$ cat src/rtl/multi_edge_detector_if.sv
// Bundled channel signals of multi_edge_detector; the master side drives inputs, the slave is the detector.
// cnt_o exists only when EDGE_DET_COUNTERS_EN is defined.
interface multi_edge_detector_if #(
    parameter int NUM_CH = 4,
    parameter int CNT_W  = 16
);
    logic [NUM_CH-1:0]   signal_i;
    logic [2*NUM_CH-1:0] mode_i;
    logic [NUM_CH-1:0]   clear_i;
    logic [NUM_CH-1:0]   level_o;
    logic [NUM_CH-1:0]   posedge_pulse_o;
    logic [NUM_CH-1:0]   negedge_pulse_o;
    logic [NUM_CH-1:0]   event_o;
    logic [NUM_CH-1:0]   sticky_o;
    logic                any_event_o;
`ifdef EDGE_DET_COUNTERS_EN
    logic [NUM_CH*CNT_W-1:0] cnt_o;

    modport master (
        output signal_i, mode_i, clear_i,
        input  level_o, posedge_pulse_o, negedge_pulse_o, event_o, sticky_o, any_event_o, cnt_o
    );

    modport slave (
        input  signal_i, mode_i, clear_i,
        output level_o, posedge_pulse_o, negedge_pulse_o, event_o, sticky_o, any_event_o, cnt_o
    );
`else
    modport master (
        output signal_i, mode_i, clear_i,
        input  level_o, posedge_pulse_o, negedge_pulse_o, event_o, sticky_o, any_event_o
    );

    modport slave (
        input  signal_i, mode_i, clear_i,
        output level_o, posedge_pulse_o, negedge_pulse_o, event_o, sticky_o, any_event_o
    );
`endif

    if (NUM_CH < 1 || CNT_W < 1) begin : g_bad_params
        $error("multi_edge_detector_if: NUM_CH and CNT_W must be at least 1");
    end
endinterface

$ cat src/rtl/multi_edge_detector.sv
// Per-channel synchronizer, glitch filter and level tracker producing edge pulses, mode-gated
// events and sticky flags. Define EDGE_DET_COUNTERS_EN to add saturating per-channel event counters.
module multi_edge_detector #(
    parameter int NUM_CH        = 4,
    parameter int SYNC_STAGES   = 2,
    parameter int FILTER_CYCLES = 0,
    parameter bit INIT_LEVEL    = 1'b0,
    parameter int CNT_W         = 16
) (
    input  logic                  clk_i,
    input  logic                  rst_i,
    multi_edge_detector_if.slave  bus
);
    localparam int FILTER_MAX = (FILTER_CYCLES > 1) ? FILTER_CYCLES : 1;
    localparam int FCNT_RAW   = $clog2(FILTER_CYCLES + 1);
    localparam int FCNT_W     = (FCNT_RAW > 0) ? FCNT_RAW : 1;
    localparam logic [FCNT_W-1:0] FCNT_LAST = FCNT_W'(FILTER_MAX - 1);
    localparam logic [NUM_CH-1:0] INIT_VEC  = {NUM_CH{INIT_LEVEL}};

    logic [NUM_CH-1:0] sync_out;
    logic [NUM_CH-1:0] level_q;
    logic [NUM_CH-1:0] prev_q;
    logic [NUM_CH-1:0] sticky_q;
    logic [FCNT_W-1:0] fcnt_q [NUM_CH];
    logic [NUM_CH-1:0] pos_edge;
    logic [NUM_CH-1:0] neg_edge;
    logic [NUM_CH-1:0] event_hit;

    if (NUM_CH < 1 || SYNC_STAGES < 0 || SYNC_STAGES > 4 || FILTER_CYCLES < 0 || CNT_W < 1)
    begin : g_bad_params
        $error("multi_edge_detector: parameter out of range");
    end

    if (SYNC_STAGES == 0) begin : g_no_sync
        assign sync_out = bus.signal_i;
    end else begin : g_sync
        logic [NUM_CH-1:0] chain_q [SYNC_STAGES];

        always_ff @(posedge clk_i) begin
            if (rst_i) begin
                for (int i = 0; i < SYNC_STAGES; i++) begin
                    chain_q[i] <= INIT_VEC;
                end
            end else begin
                chain_q[0] <= bus.signal_i;
                for (int i = 1; i < SYNC_STAGES; i++) begin
                    chain_q[i] <= chain_q[i-1];
                end
            end
        end

        assign sync_out = chain_q[SYNC_STAGES-1];
    end

    // A new level is accepted only after FILTER_MAX consecutive mismatching samples;
    // any matching sample restarts the count, so short glitches never reach level_q.
    always_ff @(posedge clk_i) begin
        if (rst_i) begin
            level_q <= INIT_VEC;
            prev_q  <= INIT_VEC;
            for (int c = 0; c < NUM_CH; c++) begin
                fcnt_q[c] <= '0;
            end
        end else begin
            prev_q <= level_q;
            for (int c = 0; c < NUM_CH; c++) begin
                if (sync_out[c] == level_q[c]) begin
                    fcnt_q[c] <= '0;
                end else if (fcnt_q[c] == FCNT_LAST) begin
                    level_q[c] <= sync_out[c];
                    fcnt_q[c]  <= '0;
                end else begin
                    fcnt_q[c] <= fcnt_q[c] + FCNT_W'(1);
                end
            end
        end
    end

    always_comb begin
        pos_edge  = level_q & ~prev_q;
        neg_edge  = ~level_q & prev_q;
        event_hit = '0;
        for (int c = 0; c < NUM_CH; c++) begin
            event_hit[c] = (pos_edge[c] & bus.mode_i[2*c]) | (neg_edge[c] & bus.mode_i[2*c+1]);
        end
    end

    // Set wins over clear so an event arriving with clear_i is never lost.
    always_ff @(posedge clk_i) begin
        if (rst_i) begin
            sticky_q <= '0;
        end else begin
            sticky_q <= event_hit | (sticky_q & ~bus.clear_i);
        end
    end

    assign bus.level_o         = level_q;
    assign bus.posedge_pulse_o = pos_edge;
    assign bus.negedge_pulse_o = neg_edge;
    assign bus.event_o         = event_hit;
    assign bus.sticky_o        = sticky_q;
    assign bus.any_event_o     = |event_hit;

`ifdef EDGE_DET_COUNTERS_EN
    localparam logic [CNT_W-1:0] CNT_SAT = '1;

    logic [CNT_W-1:0] cnt_q [NUM_CH];

    // Clearing in the same cycle as an event leaves a count of one for that event.
    always_ff @(posedge clk_i) begin
        if (rst_i) begin
            for (int c = 0; c < NUM_CH; c++) begin
                cnt_q[c] <= '0;
            end
        end else begin
            for (int c = 0; c < NUM_CH; c++) begin
                if (bus.clear_i[c]) begin
                    cnt_q[c] <= event_hit[c] ? CNT_W'(1) : '0;
                end else if (event_hit[c] && (cnt_q[c] != CNT_SAT)) begin
                    cnt_q[c] <= cnt_q[c] + CNT_W'(1);
                end
            end
        end
    end

    for (genvar c = 0; c < NUM_CH; c++) begin : g_cnt_out
        assign bus.cnt_o[c*CNT_W +: CNT_W] = cnt_q[c];
    end
`endif
endmodule

$ cat src/flat_wrapper.sv
// flat-port wrapper written by rule: the top's interface ports become plain ports
module multi_edge_detector_flat 
#(
    parameter int NUM_CH        = 4,
    parameter int SYNC_STAGES   = 2,
    parameter int FILTER_CYCLES = 0,
    parameter bit INIT_LEVEL    = 1'b0,
    parameter int CNT_W         = 16
)
  (clk_i, rst_i, bus_signal_i, bus_mode_i, bus_clear_i, bus_level_o, bus_posedge_pulse_o, bus_negedge_pulse_o, bus_event_o, bus_sticky_o, bus_any_event_o);
  multi_edge_detector_if #(.NUM_CH(NUM_CH), .CNT_W(CNT_W)) bus_i ();
  input  logic clk_i;
  input  logic rst_i;
  input wire logic [$bits(bus_i.signal_i)-1:0] bus_signal_i;
  input wire logic [$bits(bus_i.mode_i)-1:0] bus_mode_i;
  input wire logic [$bits(bus_i.clear_i)-1:0] bus_clear_i;
  output wire logic [$bits(bus_i.level_o)-1:0] bus_level_o;
  output wire logic [$bits(bus_i.posedge_pulse_o)-1:0] bus_posedge_pulse_o;
  output wire logic [$bits(bus_i.negedge_pulse_o)-1:0] bus_negedge_pulse_o;
  output wire logic [$bits(bus_i.event_o)-1:0] bus_event_o;
  output wire logic [$bits(bus_i.sticky_o)-1:0] bus_sticky_o;
  output wire logic [$bits(bus_i.any_event_o)-1:0] bus_any_event_o;
  assign bus_i.signal_i = bus_signal_i;
  assign bus_i.mode_i = bus_mode_i;
  assign bus_i.clear_i = bus_clear_i;
  assign bus_level_o = bus_i.level_o;
  assign bus_posedge_pulse_o = bus_i.posedge_pulse_o;
  assign bus_negedge_pulse_o = bus_i.negedge_pulse_o;
  assign bus_event_o = bus_i.event_o;
  assign bus_sticky_o = bus_i.sticky_o;
  assign bus_any_event_o = bus_i.any_event_o;
  multi_edge_detector #(.NUM_CH(NUM_CH), .SYNC_STAGES(SYNC_STAGES), .FILTER_CYCLES(FILTER_CYCLES), .INIT_LEVEL(INIT_LEVEL), .CNT_W(CNT_W)) u_core (.clk_i(clk_i), .rst_i(rst_i), .bus(bus_i));
endmodule
$ cat config.mk
export PLATFORM = asap7
export DESIGN_NAME = multi_edge_detector_flat
export DESIGN_NICKNAME = d
export VERILOG_FILES = /design/src/rtl/multi_edge_detector_if.sv /design/src/rtl/multi_edge_detector.sv /design/src/flat_wrapper.sv
export SDC_FILE = /design/constraint.sdc
export NUM_CORES = 1
export LEC_CHECK = 0
export BUFFER_PORTS_ARGS = -buffer_cell BUFx3_ASAP7_75t_R
export CORE_ASPECT_RATIO = 0.9
export CORE_MARGIN = 1
export CORE_UTILIZATION = 40
export CORNER = BC
export DETAILED_ROUTE_END_ITERATION = 10
export HOLD_SLACK_MARGIN = 12.0
export PLACE_DENSITY = 0.66
export SLEW_MARGIN = 20
export SYNTH_ARGS = -nofsm -noshare
export SYNTH_HDL_FRONTEND = slang
export SYNTH_SLANG_ARGS = --single-unit
$ cat constraint.sdc
# times in ps, capacitances in fF
create_clock -name clk_i -period 139 [get_ports clk_i]
set_input_delay 13.9 -clock clk_i [delete_from_list [all_inputs] [get_ports clk_i]]
set_output_delay 13.9 -clock clk_i [all_outputs]
set_load 1 [all_outputs]
* After elaboration in Yosys (flattened, before gate mapping)
Memory sizes are Yosys's and may differ from the RTL's.
Cells that the tools add are included.
** Cells by class
- Equality and inequality tests :: 4
- Add/sub/neg operators :: 4
- Muxes and demuxes :: 61
- Reductions and logical operators :: 5
- Bitwise operators :: 41
** Operators by type and width (number)
- $mux W1 :: 59
- $or A1 B1 Y1 :: 18
- $and A4 B4 Y4 :: 3
- $not A4 Y4 :: 3
- $and A1 B1 Y1 :: 8
- $mux W4 :: 2
- $not A1 Y1 :: 8
- $reduce_and A2 Y1 :: 4
- $add A1 B1 Y1 const B :: 4
- $eq A1 B1 Y1 :: 4
- $or A4 B4 Y4 :: 1
- $reduce_or A4 Y1 :: 1
** Word-level totals
- Bits of input ports :: 18
- Bits in registers :: 12
- RAM bits :: 12
- Memories kept :: 2
** Memories
- u_core.g_sync.chain_q :: depth 2, width 4, read ports 2, clocked after memory_dff 0, wr ports 2, line multi_edge_detector.sv:37 : logic [NUM_CH-1:0] chain_q [SYNC_STAGES];
- u_core.fcnt_q :: depth 4, width 1, read ports 4, clocked after memory_dff 0, wr ports 4, line multi_edge_detector.sv:24 : logic [FCNT_W-1:0] fcnt_q [NUM_CH];

* Depth between registers and ports, before layout
Gate-level depths: netlist of run 1.
- Depth in word-level cells :: 7
- Gate-level depth with buffers :: 4

* Worst setup path after synthesis of run 1
No wires, ideal clock.
- Path type :: flip-flop to output port
- From :: register u_core.level_q[1], in the netlist u_core.bus.level_o[1]
- To :: output bus_any_event_o
- Cell stages (with the launch flop) :: 5
- Setup slack :: 5.5 ps
- Buffers on the path :: 0
- Arrival time :: 119.6 ps
- Cells stage by stage :: DFFHQNx1 -> INVx4 -> AND2x4 -> AO22x2 -> OR4x2
** Between the ends
- Elaborated cells between the ends (all ways) :: 7
- Classes of those cells :: 6 x bitwise; 1 x reduce/logical
** RTL lines
- start, declared :: line multi_edge_detector.sv:21 : logic [NUM_CH-1:0] level_q;
- start signal, assigned by index :: line multi_edge_detector.sv:70 : level_q[c] <= sync_out[c];
- $and A4 B4 Y4 :: line multi_edge_detector.sv:80 : pos_edge = level_q & ~prev_q;
- via bus_posedge_pulse_o[1] :: line flat_wrapper.sv:18 : output wire logic [$bits(bus_i.posedge_pulse_o)-1:0] bus_posedge_pulse_o;
- $and A1 B1 Y1 :: line multi_edge_detector.sv:84 : event_hit[c] = (pos_edge[c] & bus.mode_i[2*c]) | (neg_edge[c] & bus.mode_i[2*c+1]);
- $or A1 B1 Y1 :: line multi_edge_detector.sv:84
- via bus_event_o[1] :: line flat_wrapper.sv:20 : output wire logic [$bits(bus_i.event_o)-1:0] bus_event_o;
- $reduce_or A4 Y1 :: line multi_edge_detector.sv:102 : assign bus.any_event_o = |event_hit;
- end, declared :: line flat_wrapper.sv:22 : output wire logic [$bits(bus_i.any_event_o)-1:0] bus_any_event_o;
The timed path passes the listed nets, and every way through them passes these cells.

* Final worst setup path of run 1
- From :: register u_core.level_q[2], in the netlist u_core.bus.level_o[2]
- To :: output bus_any_event_o
** Between the ends
- Longest elaborated chain between the ends :: 5
- Elaborated cells between the ends (all ways) :: 7
- Classes of those cells :: 6 x bitwise; 1 x reduce/logical
** RTL lines
- $not A4 Y4 :: line multi_edge_detector.sv:81 : neg_edge = ~level_q & prev_q;
- $and A4 B4 Y4 :: line multi_edge_detector.sv:81
- $and A1 B1 Y1 :: line multi_edge_detector.sv:84
- $or A1 B1 Y1 (*) :: line multi_edge_detector.sv:84
- $reduce_or A4 Y1 (*) :: line multi_edge_detector.sv:102
Mark *: on every way between the ends. The rest lies on a longest branch, timed or not.

==> results of run 1 <==
[placed cells by master (no fill, tap or decap)]
| cell | count |
|---|---|
| BUFx2 | 25 |
| OR4x2 | 1 |
| BUFx3 | 46 |
| AND2x4 | 4 |
| INVx1 | 5 |
| INVx3 | 2 |
| NOR2x2 | 4 |
| INVx4 | 3 |
| AO22x2 | 4 |
| DFFHQNx1 | 20 |
| OA21x2 | 4 |
| BUFx6f | 3 |
| AND2x2 | 4 |
| NOR2x1 | 16 |
[where the power goes]
part	switching, mW	total [mW]	internal, mW
Combinational	0.0213	0.0649	0.0436
Sequential	0.00474	0.227	0.222
Clock	0.0716	0.105	0.0335
Total	0.0976	0.397	0.299
[how the worst max path moves through the flow]
| stage | start | end | cells after the start |
|---|---|---|---|
| after floorplan | u_core.bus.level_o[1] | bus_any_event_o | 4 |
| after global placement | u_core.bus.level_o[1] | bus_any_event_o | 5 |
| after detailed placement | u_core.bus.level_o[1] | bus_any_event_o | 5 |
| after CTS | u_core.bus.level_o[3] | bus_any_event_o | 5 |
| after global routing | u_core.bus.level_o[3] | bus_any_event_o | 5 |
| final | u_core.bus.level_o[2] | bus_any_event_o | 5 |
[through the flow]
step	power (mW)	area (um^2)	TNS, ps	setup slack (ps)
6_report	0.397	17.8	-167	-46.6
5_1_grt	0.409	17.8	-202	-51.6
4_1_cts	0.398	17.5	-161	-46.8
3_5_place_dp	0.285	15.6	-5.33	-5.33
3_3_place_gp	0.285	15.6	-4.71	-4.71
2_1_floorplan	0.255	10.5	0	5.52
[cell families after synthesis]
logic type             share of synthesized area
buffers and inverters                     0.0598
AOI/OAI and AO/OA                         0.0946
and+or+nand+nor                            0.289
DFF                                        0.556
[tightest hold or removal path, cell delays in order]
cell	delay [ps]
BUFx3	9
AO22x2	14
BUFx3	12
OA21x2	16
[per-layer routing]
metal | global-route usage | vias up | wire length, um
M6 | 0 | 0 | 0
M3 | 0.107 | 48 | 95
M1 | - | 352 | -
M7 | 0 | - | 0
M4 | 0.0300 | 19 | 28
M2 | 0.0959 | 387 | 71
M5 | 0.0309 | 0 | 13
[repair_timing]
action / in CTS / in global routing
gates resized for setup: 0 / 3
endpoints found under the hold margin: 20 / 0
endpoints found under the setup margin: 5 / 9
pin swaps: 3 / 0
hold buffers: 22 / 0
gates cloned: 0 / 0
setup buffers: 0 / 1
[registers in the layout, summed over array words and instances (netlist names)]
name	cells
u_core.bus.level_o	4
u_core.bus.sticky_o	4
u_core.g_sync.chain_q	8
u_core.prev_q	4
[final cells by class]
| class | instances | area share |
|---|---|---|
| timing repair buffer | 71 | 0.342 |
| inverter | 9 | 0.0312 |
| multi-input combinational | 37 | 0.227 |
| clock buffer | 3 | 0.0123 |
| clock inverter | 1 | 0.00411 |
| tap | 34 | 0.0558 |
| sequential | 20 | 0.328 |
==> results.json, run 1 <==
{
  "status": "finished, violations left",
  "violations": "setup timing",
  "cts.sinks": 20,
  "place_inst": 148,
  "hold_class": "input pin to register",
  "avgRoutedWirePerCell_um": 1.19,
  "path_max_fanout": 3,
  "path_cells": "INVx4 -> AND2x4 -> AO22x2 -> OR4x2 -> BUFx3",
  "r2r-end": "u_core.bus.sticky_o[1]",
  "root_buffer": "BUFx2",
  "crit_type": "register to output port",
  "drive_gt1_frac": 0.709,
  "slew_violations": 0,
  "fp.dieArea_um2": 50.7,
  "grt_max_degree": 13,
  "powerDensity_nw_per_um2": 22300,
  "syn-num-nets": 85,
  "antenna_left": 0,
  "netlist_area_um2": 10.5,
  "yosysSeqAreaShare": 0.556,
  "core_area_um2": 24.5,
  "multi_input_comb_area_um2": 4.02,
  "instances_no_fill": 175,
  "vias": 806,
  "reg2reg_slack_ps": 14,
  "synth-warning-count": 1,
  "die_h_um": 6.86,
  "critPathMaxStageDelay_ps": 49,
  "timing.final.ws_setup_ps": -46.6,
  "worstSkewPairLatency_ps": 35,
  "rows": 17,
  "synthTopCellsByCount": "DFFHQNx1, NOR2x1, INVx1",
  "initial_core_util": 0.427,
  "die_w_um": 7.40,
  "htree_levels": 1,
  "synth_cells": 67,
  "r2r_start": "u_core.bus.level_o[1]",
  "port_buffers": 38,
  "grt_pass1_vias": 806,
  "via_per_inst": 4.61,
  "synth_area_leader_cell": "DFFHQNx1",
  "max_freq_mhz": 5390,
  "cts_buffers": 3,
  "cp-start-kind": "register",
  "max_slew_margin": 0.846,
  "worst_pin_slew_ps": 49.4,
  "cap_violations": 0,
  "total_leakage_power_nw": 12.3,
  "finalCriticalPeriod_ps": 186,
  "fin_util": 0.724,
  "end_kind": "output port",
  "initialDrtViolationCount": 4,
  "grt_usage": 0.0538,
  "whs_path_depth": 4,
  "peakVddDrop_mv": 9.31,
  "fin_skew_ps": 2.39,
  "synth.ff_latch_count": 20,
  "crit_slowest_cell": "DFFHQNx1",
  "cp_top_family": "flip-flops",
  "place_hpwl_um": 152,
  "fillers": 144,
  "clk_pin_slew_ps": 27,
  "fin_crit_sh": 1.34,
  "path_buf_inv": 2,
  "report.final.hold_viol_count": 0,
  "gp_congestion": 0.479,
  "ios": 39,
  "clockBufferDepth": 2,
  "rsz0062_at_grt": "true",
  "hold_ws_ps": 16.2,
  "fin_nets": 160,
  "synth_top_area_frac": 0.556,
  "rr_worst_depth": 5,
  "hold_start": "bus_mode_i[3]",
  "dr.pass1.iters": 2,
  "antenna_cells": 0,
  "ys_async_sr_fraction": 0,
  "syn_area_per_cell_um2": 0.156,
  "area_growth_pct": 69.4,
  "worstPathRequired_ps": 125,
  "grt_pass1_wl_um": 338,
  "setup_viol": 6,
  "drc": 0,
  "synth_area_leaders": "DFFHQNx1, NOR2x1, AND2x4",
  "yosysUniqueCellTypes": 12,
  "synth_most_common_cell": "DFFHQNx1",
  "synth_flop_cell": "DFFHQNx1",
  "routed_wl_um": 209,
  "arrival_ps": 172,
  "min_to": "u_core.bus.sticky_o[1]",
  "cts_tree": "done",
  "ff_latch_area_um2": 5.83,
  "overflow": 0
}
Note: power is estimated with default switching activity, not from simulation.
==> inputs of run 2 (changes only) <==
--- a/config.mk
+++ b/config.mk
@@ -13,6 +13,7 @@
 export DETAILED_ROUTE_END_ITERATION = 10
 export HOLD_SLACK_MARGIN = 12.0
 export PLACE_DENSITY = 0.66
+export REMOVE_ABC_BUFFERS = 1
 export SLEW_MARGIN = 20
 export SYNTH_ARGS = -nofsm -noshare
 export SYNTH_HDL_FRONTEND = slang
==> run 2 against run 1 <==
Against the previous run: the run still ends with setup timing unresolved; worst setup slack improved by 0.36 ps; design area decreased by 0.66%; clock-buffer cell count unchanged; worst hold slack gained 0.25 ps; sequential power barely moved; global-route usage shrank 0.29 points; sequential cell count stayed put; combinational power shrank 2%; core utilization fell by 0.48 points.
==> results.json, run 2 (synthesized netlist as in run 1, its figures left out) <==
{
  "total_power_mw": 0.396,
  "critPathMaxStageDelay_ps": 49,
  "timing.final.ws_setup_ps": -46.3,
  "final_common_cell": "BUFx3",
  "ios": 39,
  "path_cells": "INVx4 -> AND2x4 -> AO22x2 -> OR4x2 -> BUFx3",
  "postLayoutCellArea_um2": 17.6,
  "rsz0062_at_grt": "true",
  "grt_pass1_vias": 820,
  "wl_m3_um": 85,
  "wl_m2_um": 70,
  "power_frac_comb": 0.161,
  "fin_util": 0.719,
  "place_hpwl_um": 146,
  "cts.sinks": 20,
  "die_w_um": 7.40,
  "regMostFlops": "u_core.g_sync.chain_q",
  "gp_congestion": 0.478,
  "setup_viol": 6,
  "rows": 17,
  "via_per_inst": 4.58,
  "grt_pass1_wl_um": 321,
  "max_freq_mhz": 5400,
  "root_buffer": "BUFx2",
  "initialDrtViolationCount": 7,
  "r2r-end": "u_core.bus.sticky_o[1]",
  "seq_power_share": 0.573,
  "routed_wl_um": 201,
  "core_area_um2": 24.5,
  "die_h_um": 6.86,
  "slew_violations": 0,
  "p_sw_mw": 0.0974,
  "fillers": 134,
  "worstSkewPairLatency_ps": 34,
  "place_area_um2": 15.5,
  "fp.dieArea_um2": 50.7,
  "cap_violations": 0,
  "max_slew_margin": 0.848,
  "crit_type": "register to output port",
  "antenna_cells": 0,
  "status": "finished, violations left",
  "rr_worst_depth": 6,
  "hold_ws_ps": 16.4,
  "cp-start-kind": "register",
  "drc": 0,
  "power.internal_mw": 0.298,
  "worst_pin_slew_ps": 48.7,
  "hold_class": "input pin to register",
  "reg2reg_slack_ps": 4,
  "whs_path_depth": 4,
  "powerDensity_nw_per_um2": 22400,
  "report.final.hold_viol_count": 0,
  "cts_tree": "done",
  "port_buffers": 38,
  "netSwitchingFraction": 0.246,
  "total_leakage_power_nw": 12.1,
  "path_max_fanout": 3,
  "clockPowerShare": 0.266,
  "wl_m4_um": 31,
  "arrival_ps": 171,
  "violations": "setup timing",
  "peakVddDrop_mv": 9.16,
  "finalCriticalPeriod_ps": 185,
  "largest_reg_flops": 8,
  "dr.pass1.iters": 3,
  "grt_max_degree": 13,
  "overflow": 0,
  "antenna_left": 0,
  "fin_skew_ps": 2.35,
  "crit_slowest_cell": "DFFHQNx1",
  "drive_gt1_frac": 0.709,
  "initial_core_util": 0.427,
  "cts_buffers": 3,
  "vias": 802,
  "avgRoutedWirePerCell_um": 1.15,
  "mostFrequentLayoutCells": "BUFx3, BUFx2, DFFHQNx1, NOR2x1, INVx1",
  "area_growth_pct": 68.3,
  "grt_usage": 0.0510,
  "clockBufferDepth": 2,
  "worstPathRequired_ps": 125,
  "r2r_start": "u_core.bus.level_o[1]",
  "fin_nets": 160,
  "end_kind": "output port",
  "clk_pin_slew_ps": 26,
  "crit_path_start": "u_core.bus.level_o[3]",
  "critPathCapture": "bus_any_event_o",
  "fin_crit_sh": 1.33,
  "htree_levels": 1
}
run 2: cell count changes in the layout (fill, tap and decap cells not counted):
| cell | delta |
|---|---|
| BUFx3 | +2 |
| BUFx6f | -2 |
run 2: worst min-delay path by stage:
stage                          from                          end  slack, ps
floorplan                     rst_i        u_core.bus.level_o[0]          9
global placement    bus_signal_i[1]  u_core.g_sync.chain_q[0][1]         27
detailed placement  bus_signal_i[0]  u_core.g_sync.chain_q[0][0]         27
CTS                   bus_mode_i[7]       u_core.bus.sticky_o[3]         16
global route          bus_mode_i[5]       u_core.bus.sticky_o[2]         15
finish                bus_mode_i[5]       u_core.bus.sticky_o[2]         16
run 2: per-stage QoR:
stage | setup WS, ps | TNS, ps | std cells
2_1_floorplan | 5.52 | 0 | 66
3_3_place_gp | -4.76 | -4.76 | 147
3_5_place_dp | -4.57 | -4.57 | 147
4_1_cts | -46.3 | -163 | 175
5_1_grt | -50.7 | -195 | 175
6_report | -46.3 | -160 | 175
run 2: power groups by stage:
stage          registers [mW]  clock network (mW)  logic (mW)
6_report                0.227               0.105      0.0639
3_5_place_dp            0.235                   0      0.0492
5_1_grt                 0.227               0.115      0.0663
2_1_floorplan           0.235                   0      0.0171
3_3_place_gp            0.235                   0      0.0489
4_1_cts                 0.227               0.106      0.0637
run 2: critical path: cells and delay by family, from the launching register on:
family | cells | cell delay (ps)
AO/OA/AOI/OAI | 1 | 19
buffers and inverters | 2 | 23
flip-flops | 1 | 49
AND/OR/NAND/NOR | 2 | 45
run 2: repair_timing:
item	CTS	global route
pin swaps	3	3
hold endpoints to repair	20	0
resized for setup	0	1
setup buffers	2	0
hold buffers	22	0
setup endpoints to repair	6	9
run 2: layout make-up:
cell class / instances / area (um^2) / share of cell area
tap: 34 / 0.991 / 0.0562
multi-input combinational: 37 / 4.02 / 0.228
sequential: 20 / 5.83 / 0.331
timing repair buffer: 71 / 5.95 / 0.337
clock buffer: 3 / 0.219 / 0.0124
clock inverter: 1 / 0.0729 / 0.00413
inverter: 9 / 0.554 / 0.0314
run 2: metal layers:
layer,up-vias,track usage,part of all wire
M1,352,-,-
M2,382,0.0930,0.35
M3,50,0.0953,0.42
M4,18,0.0352,0.15
M5,0,0.0293,0.070
M6,0,0,0
M7,-,0,0
==> inputs of run 3 (changes only) <==
--- a/config.mk
+++ b/config.mk
@@ -6,7 +6,6 @@
 export NUM_CORES = 1
 export LEC_CHECK = 0
 export BUFFER_PORTS_ARGS = -buffer_cell BUFx3_ASAP7_75t_R
-export CORE_ASPECT_RATIO = 0.9
 export CORE_MARGIN = 1
 export CORE_UTILIZATION = 40
 export CORNER = BC
@@ -14,7 +13,7 @@
 export HOLD_SLACK_MARGIN = 12.0
 export PLACE_DENSITY = 0.66
 export REMOVE_ABC_BUFFERS = 1
-export SLEW_MARGIN = 20
+export SLEW_MARGIN = 15
 export SYNTH_ARGS = -nofsm -noshare
 export SYNTH_HDL_FRONTEND = slang
 export SYNTH_SLANG_ARGS = --single-unit
==> constraint.sdc (replaced) <==
# times in ps, capacitances in fF
create_clock -name clk_i -period 175 [get_ports clk_i]
set_input_delay 17.5 -clock clk_i [delete_from_list [all_inputs] [get_ports clk_i]]
set_output_delay 17.5 -clock clk_i [all_outputs]
set_load 1 [all_outputs]
==> run 3 against run 2 <==
Against the previous run: the run still ends with setup timing unresolved; design area down 3.6%; worst setup slack better by 34 ps; power down 24%; via count up 0.12%; sequential cell count unchanged; sequential power down 21%; combinational power down 26%; global-route usage up 0.27 points; critical path type unchanged; critical endpoint unchanged; highest routed layer unchanged.
==> results.json, run 3 (synthesized netlist as in run 1, its figures left out) <==
{
  "status": "finished, violations left",
  "violations": "setup timing",
  "fin_crit_sh": 1.07,
  "hold_start": "bus_signal_i[1]",
  "max_slew_margin": 0.851,
  "drc": 0,
  "grt_pass1_wl_um": 347,
  "rr_worst_depth": 5,
  "grt_pass1_vias": 857,
  "finalCriticalPeriod_ps": 188,
  "peakVddDrop_mv": 5.77,
  "fin_skew_ps": 0.263,
  "core_area_um2": 24.7,
  "fin_nets": 153,
  "drive_gt1_frac": 0.692,
  "min_to": "u_core.g_sync.chain_q[0][1]",
  "vias": 803,
  "setup_tns_ps": -12.5,
  "rsz0062_at_grt": "true",
  "total_leakage_power_nw": 11.5,
  "setup_viol": 1,
  "routed_wl_um": 196,
  "path_max_fanout": 3,
  "cp-start-kind": "register",
  "dpl_worst_slack_ps": 24.1,
  "grt_max_degree": 13,
  "htree_levels": 1,
  "grt_usage": 0.0537,
  "worstSkewPairLatency_ps": 33,
  "worst_pin_slew_ps": 47.8,
  "initial_core_util": 0.425,
  "whs_path_depth": 4,
  "timing.final.ws_setup_ps": -12.5,
  "largest_reg_flops": 8,
  "arrival_ps": 170,
  "clockBufferDepth": 2,
  "postLayoutCellArea_um2": 17.0,
  "mostFrequentLayoutCells": "BUFx3, BUFx2, DFFHQNx1, NOR2x1, INVx1",
  "crit_path_start": "u_core.bus.level_o[0]",
  "place_area_um2": 14.8,
  "area_growth_pct": 62.2,
  "rows": 18,
  "antenna_cells": 0,
  "cts_tree": "done",
  "antenna_left": 0,
  "crit_type": "register to output port",
  "slew_violations": 0,
  "place_inst": 140,
  "via_per_inst": 4.75,
  "hold_class": "input pin to register",
  "powerDensity_nw_per_um2": 17600,
  "fillers": 141,
  "cts_buffers": 3,
  "cts.sinks": 20,
  "final_common_cell": "BUFx3",
  "worstPathRequired_ps": 158,
  "ios": 39,
  "instances_no_fill": 169,
  "initialDrtViolationCount": 2,
  "gp_congestion": 0.465,
  "regMostFlops": "u_core.g_sync.chain_q",
  "overflow": 0,
  "r2r_start": "u_core.bus.level_o[3]",
  "report.final.hold_viol_count": 0,
  "die_w_um": 7.12,
  "root_buffer": "BUFx2",
  "post_cts_resized": 0,
  "max_freq_mhz": 5330,
  "place_hpwl_um": 143,
  "die_h_um": 7.12,
  "port_buffers": 38,
  "dr.pass1.iters": 2,
  "fp.dieArea_um2": 50.7,
  "avgRoutedWirePerCell_um": 1.16,
  "r2r-end": "u_core.bus.sticky_o[3]",
  "cap_violations": 0,
  "reg2reg_slack_ps": 49,
  "end_kind": "output port",
  "clk_pin_slew_ps": 23,
  "fin_util": 0.689
}
==> run 3: where the power goes <==
part	internal [mW]	switching, mW	total [mW]	leakage (nW)
logic	0.0311	0.0159	0.0470	8.10
registers	0.176	0.00369	0.180	3.26
clock network	0.0235	0.0492	0.0727	0.130
==> run 3: cell type report <==
class | count | area, um^2 | area share
clock buffers | 3 | 0.219 | 0.0129
flip-flops and latches | 20 | 5.83 | 0.343
inverters | 9 | 0.554 | 0.0326
multi-input cells | 37 | 4.02 | 0.237
repair buffers | 64 | 5.32 | 0.313
well taps | 36 | 1.05 | 0.0617
==> run 3: layer usage <==
| metal | track usage | vias to the layer above | part of all wire | wire (um) |
|---|---|---|---|---|
| M1 | - | 337 | - | - |
| M2 | 0.109 | 402 | 0.39 | 77 |
| M3 | 0.101 | 46 | 0.42 | 82 |
| M4 | 0.0267 | 18 | 0.12 | 23 |
| M5 | 0.0282 | 0 | 0.066 | 13 |
| M6 | 0 | 0 | 0 | 0 |
| M7 | 0 | - | 0 | 0 |
==> run 3: stage by stage <==
| stage | power (mW) | hold slack [ps] |
|---|---|---|
| after global routing | 0.309 | 14.9 |
| after global placement | 0.223 | 30.5 |
| after detailed placement | 0.223 | 30.5 |
| final | 0.300 | 16.6 |
| after CTS | 0.302 | 15.6 |
| after floorplan | 0.200 | 12.7 |
==> run 3: worst max path at each step <==
stage                 endpoint  slack [ps]
2_1_floorplan  bus_any_event_o          38
6_report       bus_any_event_o         -13
4_1_cts        bus_any_event_o         -13
3_3_place_gp   bus_any_event_o          25
5_1_grt        bus_any_event_o         -18
3_5_place_dp   bus_any_event_o          24
==> run 3: what timing repair did <==
item / in CTS / in global routing
pin swaps: 4 / 0
setup buffers: 6 / 1
hold endpoints to repair: 20 / 0
hold buffers: 19 / 0
setup endpoints to repair: 1 / 1
==> run 3: worst max-delay path, cell delays in order (launching register included) <==
cell	delay, ps
DFFHQNx1	47
INVx3	10
AND2x4	15
AO22x2	20
OR4x2	31
BUFx3	13
